### config.mk
export PLATFORM = asap7
export DESIGN_NAME = multiplicador_seq
export DESIGN_NICKNAME = d
export VERILOG_FILES = /design/src/rtl/multiplicador_seq.sv
export SDC_FILE = /design/constraint.sdc
export NUM_CORES = 1
export LEC_CHECK = 0
export BUFFER_PORTS_ARGS = -buffer_cell BUFx2_ASAP7_75t_R
export CAP_MARGIN = 20
export CORE_AREA = 1.2 1.2 11.2 11.4
export CORNER = WC
export DETAILED_ROUTE_END_ITERATION = 12
export DIE_AREA = 0 0 12.4 12.6
export REMOVE_ABC_BUFFERS = 1
export SYNTH_ARGS = -nofsm -noshare
export SYNTH_HDL_FRONTEND = slang
export SYNTH_SLANG_ARGS = --single-unit
### constraint.sdc
# times in ps, capacitances in fF
create_clock -name clk -period 600 [get_ports clk]
set_clock_uncertainty 20 [all_clocks]
set_input_delay 120 -clock clk [delete_from_list [all_inputs] [get_ports clk]]
set_output_delay 120 -clock clk [all_outputs]
set_load 1 [all_outputs]
### src/rtl/multiplicador_seq.sv
// Radix-2 shift-add multiplier, unsigned or two's-complement, one multiplier bit per cycle.
// Latency: start accepted at edge k -> done pulses in the cycle after edge k+WIDTH.
// Backpressure: none; start is only sampled in IDLE and is dropped while busy or done.
module multiplicador_seq #(
  parameter int WIDTH = 4
) (
  input  logic                 clk,
  input  logic                 rst_n,
  input  logic                 start,
  input  logic [WIDTH-1:0]     A,
  input  logic [WIDTH-1:0]     B,
  input  logic                 signed_mode,
  output logic                 busy,
  output logic                 done,
  output logic [2*WIDTH-1:0]   P
);

  localparam int PW = 2 * WIDTH;
  localparam int CW = $clog2(WIDTH);
  localparam logic [CW-1:0] LAST_STEP = CW'(WIDTH - 1);

  typedef enum logic [1:0] {
    ST_IDLE,
    ST_CALC,
    ST_DONE
  } state_t;

  state_t            state_q;
  // Multiplicand is pre-extended to the full product width and shifted left
  // each step, so the partial product is just a gated copy of it.
  logic [PW-1:0]     mcand_q;
  // Multiplier shifts right each step; bit 0 is always the bit being processed.
  logic [WIDTH-1:0]  mplier_q;
  logic              smode_q;
  logic [PW-1:0]     acc_q;
  logic [CW-1:0]     cnt_q;
  logic [PW-1:0]     p_q;
  logic              busy_q;
  logic              done_q;

  logic [PW-1:0]     pp;
  logic              last_step;
  logic [PW-1:0]     acc_d;

  // Next accumulator value: add the partial product, or subtract it on the
  // sign-bit step in signed mode (the MSB of a two's-complement multiplier
  // carries negative weight).
  always_comb begin
    pp        = mplier_q[0] ? mcand_q : '0;
    last_step = (cnt_q == LAST_STEP);
    acc_d     = (smode_q && last_step) ? (acc_q - pp) : (acc_q + pp);
  end

  // Control FSM with datapath and registered outputs; reset wins over everything.
  always_ff @(posedge clk) begin
    if (!rst_n) begin
      state_q  <= ST_IDLE;
      mcand_q  <= '0;
      mplier_q <= '0;
      smode_q  <= 1'b0;
      acc_q    <= '0;
      cnt_q    <= '0;
      p_q      <= '0;
      busy_q   <= 1'b0;
      done_q   <= 1'b0;
    end else begin
      case (state_q)
        ST_IDLE: begin
          done_q <= 1'b0;
          if (start) begin
            mcand_q  <= {{WIDTH{signed_mode & A[WIDTH-1]}}, A};
            mplier_q <= B;
            smode_q  <= signed_mode;
            acc_q    <= '0;
            cnt_q    <= '0;
            busy_q   <= 1'b1;
            state_q  <= ST_CALC;
          end
        end
        ST_CALC: begin
          acc_q    <= acc_d;
          mcand_q  <= mcand_q << 1;
          mplier_q <= mplier_q >> 1;
          cnt_q    <= cnt_q + 1'b1;
          if (last_step) begin
            p_q     <= acc_d;
            busy_q  <= 1'b0;
            done_q  <= 1'b1;
            state_q <= ST_DONE;
          end
        end
        ST_DONE: begin
          done_q  <= 1'b0;
          state_q <= ST_IDLE;
        end
        default: begin
          busy_q  <= 1'b0;
          done_q  <= 1'b0;
          state_q <= ST_IDLE;
        end
      endcase
    end
  end

  assign busy = busy_q;
  assign done = done_q;
  assign P    = p_q;

endmodule

Word-level counts from Yosys, hierarchy flattened
Index checks and enable logic that the tools add are counted.

storage, ports and cells
  logic and storage cells = 44
  register bits = 35
  output and inout bits = 10
  bits of input ports = 12

cells by class
  reduce and logical (&&, ||, !) cells = 9
  mux-type cells = 16
  bitwise operators = 2
  equal/unequal tests = 5
  add/sub/neg operators = 3

operators with widths
  cell                                                             number
  8-bit 2-to-1 mux                                                 4
  8-bit one-hot mux with 2 select lines                            2
  2-bit AND reduction                                              5
  8-bit adder                                                      1
  2-bit one-hot mux with 2 select lines                            2
  4-bit one-hot mux with 2 select lines                            1
  8-bit subtractor                                                 1
  2-bit 2-to-1 mux                                                 3
  2-bit == test, second input constant                             2
  4-bit 2-to-1 mux                                                 1
  2-bit != test, second input constant                             2
  1-bit one-hot mux with 3 select lines                            1
  3-bit AND reduction                                              1
  2-bit by 1-bit adder with 2-bit output, second input constant    1
  2-bit by 1-bit == test with 1-bit output, second input constant  1
  2-bit logical NOT                                                1
  1-bit 2-to-1 mux                                                 2
  2-bit nonzero test                                               1
  1-bit AND                                                        1
  1-bit logical AND                                                1
  1-bit inverter                                                   1

Depth between registers and ports, before layout
Gate-level depths: netlist (run 1).

  depth in word-level cells = 4
  gate-level depth with buffers = 13
  depth with buffers taken out = 11

Worst setup path after synthesis (run 1)
No wires, ideal clock.

  kind = register to register
  start = register cnt_q[0]
  end = register p_q[7], in the netlist P[7]
  cell stages (with the launch flop) = 13
  buffers on the path = 1
  path slack = -62.0 ps
  clock period less this slack = 662.0 ps
  arrival = 615.1 ps
  cells stage by stage = DFFHQNx1 > NOR3x2 > OR3x1 > AND3x1 > FAx1 > FAx1 > INVx1 > AOI221x1 > OA31x2 > OAI22x1 > XNOR2x1 > OA211x2 > BUFx6f

on the way
  longest elaborated chain between the ends = 3
  elaborated cells on any way between the ends = 4
  classes of those cells = eq/ne (1); mux (1); reduce/logical (2)

ends and longest elaborated chain
  what                    RTL line  RTL
  from (decl)             36        logic [CW-1:0] cnt_q;
  from (signal assigned)  84        cnt_q <= cnt_q + 1'b1;
  2-bit == test *         50        last_step = (cnt_q == LAST_STEP);
  1-bit logical AND       51        acc_d = (smode_q && last_step) ? (acc_q - pp) : (acc_q + pp);
  8-bit 2-to-1 mux        51
  to (signal assigned)    63        p_q <= '0;
  to (signal assigned)    86        p_q <= acc_d;
  to (decl)               37        logic [PW-1:0] p_q;

Every way passes the cells marked *; elsewhere a longest branch is shown, timed or not.
A chain may end at the register's enable or synchronous reset.

Final worst setup path (run 1)
  start = register cnt_q[0]
  end = register acc_q[6]

on the way
  longest elaborated chain between the ends = 4

ends and longest elaborated chain
  what                                   RTL line  RTL
  2-bit == test                          50
  1-bit logical AND                      51
  8-bit 2-to-1 mux                       51
  8-bit one-hot mux with 2 select lines  67        case (state_q)
  to (signal assigned)                   61        acc_q <= '0;
  to (signal assigned)                   74        acc_q <= '0;
  to (signal assigned)                   81        acc_q <= acc_d;
  to (decl)                              35        logic [PW-1:0] acc_q;

No other way between the ends.

==> results of run 1 <==
## cells by family (layout without fill, tap and decap cells)
family,count (synthesis),in the layout,synth area share
compound gates,78,78,0.268
xor+xnor,13,13,0.0622
simple gates,82,82,0.235
buf+inv,62,77,0.121
flops,35,35,0.298
fa+ha+maj,3,3,0.0158
## path summary, 6_finish.rpt
kind | to | slack [ps]
setup / recovery | acc_q[6] | 2
setup reg to reg | acc_q[6] | 2
hold / removal | done | 60
hold reg to reg | done | 60
## critical path: cells and delay by family, from the launching register on
family / cells / cell delay (ps)
adder cells (fa/ha/maj): 1 / 48
AO/OA/AOI/OAI: 5 / 190
buffers and inverters: 1 / 33
flip-flops: 1 / 107
AND/OR/NAND/NOR: 4 / 178
## cells in the mapped netlist, drive strengths merged
library cell / number
AOI221: 1
OR2: 5
AO221: 2
AOI21: 5
XOR2: 1
AO21: 11
AO32: 8
OR3: 10
NOR3: 2
OAI22: 5
BUF: 32
NAND2: 11
INV: 30
FA: 2
AOI211: 2
AND5: 2
DFFHQN: 35
OAI21: 10
OA21: 13
AND4: 1
OR4: 6
AND2: 15
AND3: 14
AO22: 6
NOR2: 14
XNOR2: 12
MAJ: 1
NAND3: 2
OA31: 1
OA211: 14
## area by class of cell
class	instances	area [µm²]
fillers	508	61.8
inverters	30	1.31
well taps	74	2.16
clock buffers	8	1.04
multi-input cells	176	19.9
repair buffers	39	2.89
flip-flops and latches	35	10.2
## timing repair
item,CTS,global route
setup buffers,0,1
setup endpoints to repair,5,6
hold buffers,0,0
pin swaps,5,9
hold endpoints to repair,0,0
resized for setup,2,2
## power by group
group | internal, mW | switching (mW) | total [mW]
Combinational | 0.0219 | 0.0202 | 0.0425
Clock | 0.0244 | 0.0193 | 0.0437
Sequential | 0.0582 | 0.00337 | 0.0616
## sequential cells by signal, indices dropped and copies added (netlist names)
name and flops:
state_q 2, done 1, mplier_q 4, cnt_q 2, busy 1, acc_q 8
P 8, mcand_q 8, smode_q 1
## stage by stage
| stage | hold slack [ps] | cells | TNS, ps | setup WS (ps) | util |
|---|---|---|---|---|---|
| 2_1_floorplan | 56.1 | 241 | -451 | -80.6 | - |
| 3_3_place_gp | 59.6 | 353 | 0 | 3.45 | 0.366 |
| 3_5_place_dp | 60.7 | 353 | -4.53 | -3.03 | 0.366 |
| 4_1_cts | 60.1 | 361 | -27.7 | -8.49 | 0.377 |
| 5_1_grt | 64.8 | 362 | -110 | -28.4 | 0.378 |
| 6_report | 59.8 | 362 | 0 | 1.89 | 0.378 |
## per-layer routing
metal | global-route usage | part of all wire
M2 | 0.122 | 0.46
M3 | 0.0877 | 0.45
M4 | 0.0173 | 0.064
M5 | 0.0116 | 0.017
M6 | 0 | 0
M7 | 0 | 0
==> reports/qor.yml, run 1 <==
critical_path:
  crit_path_start_kind: "register"
  slowest_delay_ps: 107
  critPathCaptureType: "register"
  arrival_ps: 635
  worstSetupStartpoint: "cnt_q[0]"
  crit_slowest_cell: "DFFHQNx1"
  crit_type: "reg -> reg"
  cp_cell_sequence: "NOR3x2 -> OAI21x1 -> AND3x2 -> FAx1 -> OR4x1 -> OA211x2 -> AO221x1 -> BUFx3 -> AOI21x1 -> OR3x1 -> AO32x1"
  worstPathMaxFanout: 4
  rr_worst_depth: 11
  cp.required_ps: 637
  timing.rr.start: "cnt_q[0]"
finish:
  num-nets-final: 301
  final_area_um2: 37.5
  drive_gt1_frac: 0.382
  area_delta_synth_final_pct: 9.49
  most-common-layout-cells: "41 x BUFx2, 35 x DFFHQNx1, 30 x INVx1"
  num_antenna_cells: 0
  final_common_cell: "BUFx2"
global_routing:
  grt_overflow: 0
  grt_pass1_wl_mm: 1.01
  grt_use_total: 0.0487
  grt_pass1_vias: 2172
  grt_max_degree: 25
min_path:
  hold_path.class: "reg -> reg"
  hold_start: "done"
  holdPathStages: 1
floorplan:
  start_util: 0.345
  ioPinCount: 22
  die_area_um2: 156
  num_rows: 37
  core_um2: 99.3
  die_w_um: 12.4
  die_height_um: 12.6
sta:
  min_period_ps: 598
  setup_viol: 0
  rsz0062_at_grt: "true"
  max_freq_ghz: 1.67
  worstMarginPinSlew_ps: 186
  fin_crit_sh: 0.997
  slew-limit-headroom: 0.420
  maxSlewViolCount: 0
  final_hold_viol_count: 0
placed_design:
  globalplace.congestion: 0.574
  portBuffers: 21
  hpwl_um: 455
  place_area_um2: 36.3
logic_synthesis:
  syn-cell-area_um2: 34.2
  ys_types: 37
  syn_avg_cell_area_um2: 0.125
  ys_seq_elements: 35
  netlist_top_cells_area: "DFFHQNx1 30%, BUFx2 4.9%, OA211x2 4.8%"
  synth_seq_area_share: 0.298
  yosys.area.top_type_share: 0.298
  synth_area_leader_cell: "DFFHQNx1"
  yosys_warnings: 1
  syn_inst: 273
drt:
  wirelength_m2_um: 274
  wl_m4_um: 38
  vias: 2275
  drt_iter0_drc: 61
  drt_wl_total_um: 593
  antenna_left: 0
  wl_per_cell_um: 1.64
  remaining_drc_errors: 0
  dr.pass1.iters: 3
  m3_length_um: 268
  viasPerCell: 6.28
clock_tree:
  path_clk_slew_ps: 55
  cts_tree: "built"
  clockRootBuffer: "BUFx2"
  cts_sinks: 35
  clkLatencyLatePin_ps: 80
  cts_inserted_buffers: 5
  clk_path_buf_depth: 2
  cts_htree_levels: 2
run_status:
  status: "completed"
power_and_ir_drop:
  p_total_uw: 148
  peakVddDrop_v: 0.00154
  p_per_area_mw_per_mm2: 3940
  leakagePower_nw: 461
job:
  drv_cap: 0
Power figures use the tool's default switching activity.
==> run 2, diff against run 1 <==
==> constraint.sdc (replaced) <==
# times in ps, capacitances in fF
create_clock -name clk -period 730 [get_ports clk]
set_clock_uncertainty 20 [all_clocks]
set_input_delay 36.5 -clock clk [delete_from_list [all_inputs] [get_ports clk]]
set_output_delay 36.5 -clock clk [all_outputs]
set_load 1 [all_outputs]
==> run 2 against run 1 <==
Design area is 1.7% lower; largest cell class unchanged; final cell count is 2.2% lower; power is 19% lower; combinational power is 22% lower; clock power is 18% lower; clock-buffer cell count stayed put; sequential share of layout area is 0.47 points higher; hold slack worse by 53 ps; via count is 1.7% higher; fmax is 8.1% lower; utilization is 0.65 points lower.
==> reports/qor.yml, run 2 (synthesis gave the netlist of run 1 again) <==
critical_path:
  rr_worst_depth: 11  # unchanged
  rr_endpoint: "P[7]"  # was acc_q[6]
  cp_cell_sequence: "NOR3x2 -> OR3x1 -> AND3x1 -> FAx1 -> FAx1 -> INVx1 -> AOI221x1 -> OA31x2 -> OAI22x1 -> XNOR2x1 -> OA211x2"  # was NOR3x2 -> OAI21x1 -> AND3x2 -> FAx1 -> OR4x1 -> OA211x2 -> AO221x1 -> BUFx3 -> AOI21x1 -> OR3x1 -> AO32x1
  timing.rr.start: "cnt_q[0]"  # unchanged
  critPathTopFamily: "adder cells"  # was compound AO/OA/AOI/OAI gates
  r2r_slack_ps: 79  # was 2 ps
  worstPathMaxFanout: 6  # was 4
  cp.required_ps: 768  # was 637 ps
  critPathCaptureType: "register"  # unchanged
  cp_common_cell: "FAx1"
  crit_type: "reg -> reg"  # unchanged
  slowest_delay_ps: 124  # was 107 ps
  worstPathBufferInverterCount: 1  # unchanged
  arrival_ps: 689  # was 635 ps
  crit_slowest_cell: "DFFHQNx1"  # unchanged
  crit_path_start_kind: "register"  # unchanged
global_routing:
  grt_pass1_wl_mm: 1.01  # about the same
  grt_use_m4: 0.0173  # unchanged
  grt_pass1_vias: 2142  # was 2172
  grt.m3_usage: 0.0884  # was 0.0877
  grt_overflow: 0  # unchanged
  busiest_layer: "M2"  # unchanged
  grtUsagem2: 0.119  # was 0.122
  grt_use_total: 0.0487  # about the same
  grt_max_degree: 35  # was 25
sta:
  setup_tns_ps: 0  # unchanged
  max_freq_ghz: 1.54  # was 1.67 GHz
  rsz0062_at_grt: "false"  # was true
  min_period_ps: 651  # was 598 ps
  maxSlewViolCount: 0  # unchanged
  fin_crit_sh: 0.891  # was 0.997
  worstMarginPinSlew_ps: 175  # was 186 ps
  slew-limit-headroom: 0.455  # was 0.420
  final_hold_viol_count: 0  # unchanged
  setup_viol: 0  # unchanged
clock_tree:
  cts_resized: 0  # was 2
  path_clk_slew_ps: 53  # was 55 ps
  cts_inserted_buffers: 5  # unchanged
  clockRootBuffer: "BUFx2"  # unchanged
  holdBufCountCts: 4  # was 0
  cts_htree_levels: 2  # unchanged
  cts_sinks: 35  # unchanged
  clkLatencyLatePin_ps: 80  # about the same
  cts_setup_buffers: 0  # unchanged
  cts_tree: "built"  # unchanged
  clk_path_buf_depth: 2  # unchanged
drt:
  antenna_left: 0  # unchanged
  viasPerCell: 6.53  # was 6.28
  drt_wl_total_um: 604  # was 593 µm
  dr.pass1.iters: 4  # was 3
  vias: 2313  # was 2275
  drt_iter0_drc: 79  # was 61
  wirelength_m2_um: 273  # was 274 µm
  remaining_drc_errors: 0  # unchanged
  wl_m4_um: 46  # was 38 µm
  m3_length_um: 271  # was 268 µm
  wl_per_cell_um: 1.71  # was 1.64 µm
floorplan:
  start_util: 0.345  # unchanged
  die_height_um: 12.6  # unchanged
  core_um2: 99.3  # unchanged
  ioPinCount: 22  # unchanged
  num_rows: 37  # unchanged
  die_w_um: 12.4  # unchanged
  die_area_um2: 156  # unchanged
placed_design:
  hpwl_um: 446  # was 455 µm
  portBuffers: 21  # unchanged
  dp.cells: 340  # was 353
  place_area_um2: 35.4  # was 36.3 µm²
  globalplace.congestion: 0.575  # was 0.574
finish:
  drive_gt1_frac: 0.361  # was 0.382
  final_common_cell: "BUFx2"  # unchanged
  most-common-layout-cells: "36 x BUFx2, 35 x DFFHQNx1, 30 x INVx1"  # was 41 x BUFx2, 35 x DFFHQNx1, 30 x INVx1
  num-nets-final: 293  # was 301
  num_antenna_cells: 0  # unchanged
  final_area_um2: 36.9  # was 37.5 µm²
  finalNonFillerCells: 354  # was 362
  area_delta_synth_final_pct: 7.62  # was 9.49%
run_status:
  status: "completed"  # unchanged
min_path:
  hold_start: "A[1]"  # was done
  whs_endpoint: "mcand_q[1]"  # was done
  holdPathStages: 3  # was 1
  hold_path.class: "in -> reg"  # was reg -> reg
job:
  drv_cap: 0  # unchanged
power_and_ir_drop:
  p_per_area_mw_per_mm2: 3270  # was 3940 mW/mm²
  p_total_uw: 120  # was 148 µW
  peakVddDrop_v: 0.00157  # was 0.00154 V
  leakagePower_nw: 446  # was 461 nW
## run 2: changes by cell type in the layout (fill, tap and decap cells not counted), sizes merged
cell  delta
BUF      -8
## run 2: layout make-up
type	count	area [µm²]
sequential	35	10.2
fill	498	62.4
clock buffer	8	1.04
timing repair buffer	31	2.26
inverter	30	1.31
multi-input combinational	176	19.9
tap	74	2.16
## run 2: routing by layer
metal | vias up | share of wire
M7 | - | 0
M6 | 0 | 0
M5 | 0 | 0.020
M4 | 12 | 0.076
M3 | 95 | 0.45
M2 | 1271 | 0.45
M1 | 935 | -
## run 2: where the power goes
| group | switching (mW) | total [mW] | internal, mW | leakage (nW) |
|---|---|---|---|---|
| combinational | 0.0160 | 0.0333 | 0.0170 | 335 |
| sequential | 0.00326 | 0.0512 | 0.0478 | 92.4 |
| clock | 0.0159 | 0.0360 | 0.0201 | 18.4 |
## run 2: worst min-delay path: stages
cell     delay [ps]
BUFx2            23
AO21x1           29
OA211x2          46
## run 2: metrics by stage
step,utilization,setup WS [ps],hold WS [ps]
final,0.371,79.4,6.91
after global routing,0.371,41.6,0.719
after CTS,0.370,76.7,3.69
after detailed placement,0.356,86.7,60.8
after global placement,0.356,97.7,59.1
after floorplan,-,49.4,21.5
## run 2: worst max path at each step
| stage | startpoint | end | slack (ps) | cells after the start |
|---|---|---|---|---|
| floorplan | mplier_q[0] | P[7] | 49 | 10 |
| global placement | cnt_q[0] | P[7] | 98 | 11 |
| detailed placement | cnt_q[0] | P[7] | 87 | 11 |
| CTS | cnt_q[0] | P[7] | 77 | 11 |
| global route | cnt_q[0] | P[7] | 42 | 11 |
| finish | cnt_q[0] | P[7] | 79 | 11 |
==> run 3, diff against run 2 <==
==> constraint.sdc (replaced) <==
# times in ps, capacitances in fF
create_clock -name clk -period 790 [get_ports clk]
set_clock_uncertainty 20 [all_clocks]
set_input_delay 39.5 -clock clk [delete_from_list [all_inputs] [get_ports clk]]
set_output_delay 39.5 -clock clk [all_outputs]
set_load 1 [all_outputs]
==> run 3 against run 2 <==
Clock power decreased by 44%; via count shrank 2.9%; critical path depth did not move; critical path type unchanged; largest cell class unchanged.
==> reports/qor.yml, run 3 (synthesis gave the netlist of run 1 again) <==
drt:
  antenna_left: 0  # unchanged
  drt_wl_total_um: 582  # was 604 µm
  remaining_drc_errors: 0  # unchanged
  wl_m4_um: 39  # was 46 µm
  wirelength_m2_um: 264  # was 273 µm
  viasPerCell: 6.40  # was 6.53
  drt_iter0_drc: 56  # was 79
  m3_length_um: 269  # was 271 µm
  dr.pass1.iters: 3  # was 4
  vias: 2245  # was 2313
  wl_per_cell_um: 1.66  # was 1.71 µm
finish:
  drive_gt1_frac: 0.354  # was 0.361
  area_delta_synth_final_pct: 5.66  # was 7.62%
  final_util: 0.365  # was 0.371
  most-common-layout-cells: "35 x DFFHQNx1, 35 x BUFx2, 30 x INVx1"  # was 36 x BUFx2, 35 x DFFHQNx1, 30 x INVx1
  num-fill-cells: 494  # was 498
  num-nets-final: 291  # was 293
  num_antenna_cells: 0  # unchanged
placed_design:
  hpwl_um: 442  # was 446 µm
  portBuffers: 21  # unchanged
  globalplace.congestion: 0.569  # was 0.575
sta:
  setup_tns_ps: 0  # unchanged
  fin_crit_sh: 0.870  # was 0.891
  worstMarginPinSlew_ps: 176  # was 175 ps
  min_period_ps: 687  # was 651 ps
  final_hold_viol_count: 0  # unchanged
  maxSlewViolCount: 0  # unchanged
  rsz0062_at_grt: "false"  # unchanged
  setup_viol: 0  # unchanged
  slew-limit-headroom: 0.451  # was 0.455
  max_freq_ghz: 1.46  # was 1.54 GHz
clock_tree:
  cts_sinks: 35  # unchanged
  clkLatencyLatePin_ps: 78  # was 80 ps
  cts_tree: "built"  # unchanged
  cts_htree_levels: 2  # unchanged
  path_clk_slew_ps: 54  # was 53 ps
  holdBufCountCts: 4  # unchanged
  cts_resized: 0  # unchanged
  clockRootBuffer: "BUFx2"  # unchanged
  cts_inserted_buffers: 5  # unchanged
  clk_path_buf_depth: 2  # unchanged
  cts_setup_buffers: 0  # unchanged
critical_path:
  arrival_ps: 722  # was 689 ps
  timing.rr.start: "cnt_q[0]"  # unchanged
  worstPathMaxFanout: 10  # was 6
  endpoint: "P[7]"  # unchanged
  worstSetupStartpoint: "cnt_q[0]"  # unchanged
  rr_endpoint: "P[7]"  # unchanged
  cp.required_ps: 824  # was 768 ps
  crit_type: "reg -> reg"  # unchanged
  rr_worst_depth: 11  # unchanged
  r2r_slack_ps: 103  # was 79 ps
  critPathCaptureType: "register"  # unchanged
  crit_path_start_kind: "register"  # unchanged
power_and_ir_drop:
  clkPwrFrac: 0.207  # was 0.299
  p_per_area_mw_per_mm2: 2720  # was 3270 mW/mm²
  internal_power_uw: 66.4  # was 84.9 µW
  p_seq_frac: 0.482  # was 0.425
  switching_share: 0.321  # was 0.292
  power.share.combinational: 0.312  # was 0.277
  p_sw_uw: 31.6  # was 35.1 µW
  p_total_uw: 98.4  # was 120 µW
  leakagePower_nw: 431  # was 446 nW
  peakVddDrop_v: 0.000752  # was 0.00157 V
global_routing:
  grt_overflow: 0  # unchanged
  grt_use_total: 0.0467  # was 0.0487
  grt_pass1_wl_um: 976  # was 1.01 mm
  grt_pass1_vias: 2091  # was 2142
  grt_max_degree: 35  # unchanged
floorplan:
  core_um2: 99.3  # unchanged
  die_height_um: 12.6  # unchanged
  die_w_um: 12.4  # unchanged
  num_rows: 37  # unchanged
  start_util: 0.345  # unchanged
  ioPinCount: 22  # unchanged
  die_area_um2: 156  # unchanged
run_status:
  status: "completed"  # unchanged
job:
  drv_cap: 0  # unchanged
min_path:
  hold_path.class: "in -> reg"  # unchanged
run 3: changes by cell type in the layout (fill, tap and decap cells not counted), sizes merged:
cell and delta:
BUF -4, INV +1
run 3: stage by stage:
stage / std cells / hold slack (ps) / worst slack [ps] / cell area [µm²]
3_5_place_dp: 340 / 61.2 / 113 / 35.4
5_1_grt: 351 / 8.16 / 70.9 / 36.2
4_1_cts: 351 / 10.4 / 100 / 36.2
6_report: 351 / 10.9 / 103 / 36.2
3_3_place_gp: 340 / 59.5 / 130 / 35.4
2_1_floorplan: 241 / 24.5 / 109 / 31.4
run 3: worst min path at each step:
stage / depth (start not counted) / endpoint / slack (ps) / startpoint
2_1_floorplan: 1 / P[5] / 24 / rst_n
3_3_place_gp: 1 / done / 59 / done
3_5_place_dp: 1 / done / 61 / done
4_1_cts: 3 / mcand_q[1] / 10 / A[1]
5_1_grt: 3 / mcand_q[1] / 8 / A[1]
6_report: 3 / mplier_q[1] / 11 / B[1]
run 3: cell type report:
cell class	count	area (µm²)	area share
multi-input cells	176	19.9	0.550
flip-flops and latches	35	10.2	0.282
well taps	74	2.16	0.0596
repair buffers	29	2.11	0.0584
inverters	30	1.31	0.0363
clock buffers	6	0.437	0.0121
clock inverters	1	0.0729	0.00201
run 3: power by group through the flow:
| stage | Combinational (mW) | Sequential [mW] | Clock (mW) |
|---|---|---|---|
| 2_1_floorplan | 0.0260 | 0.0491 | 0 |
| 3_3_place_gp | 0.0302 | 0.0492 | 0 |
| 3_5_place_dp | 0.0304 | 0.0492 | 0 |
| 4_1_cts | 0.0307 | 0.0474 | 0.0204 |
| 5_1_grt | 0.0324 | 0.0477 | 0.0217 |
| 6_report | 0.0306 | 0.0474 | 0.0203 |
run 3: routing by layer:
metal	up-vias	global-route usage	part of all wire
M4	10	0.0157	0.067
M7	-	0	0
M1	931	-	-
M2	1218	0.117	0.45
M5	0	0.00848	0.014
M3	86	0.0873	0.46
M6	0	0	0
run 3: worst max-delay path: stages, from the launching register on:
cell      delay, ps
DFFHQNx1        124
NOR3x2           61
OR3x1            53
AND3x1           33
FAx1             79
FAx1             74
INVx1            30
AOI221x1         31
OA31x2           48
OAI22x1          29
XNOR2x1          40
OA211x2          41
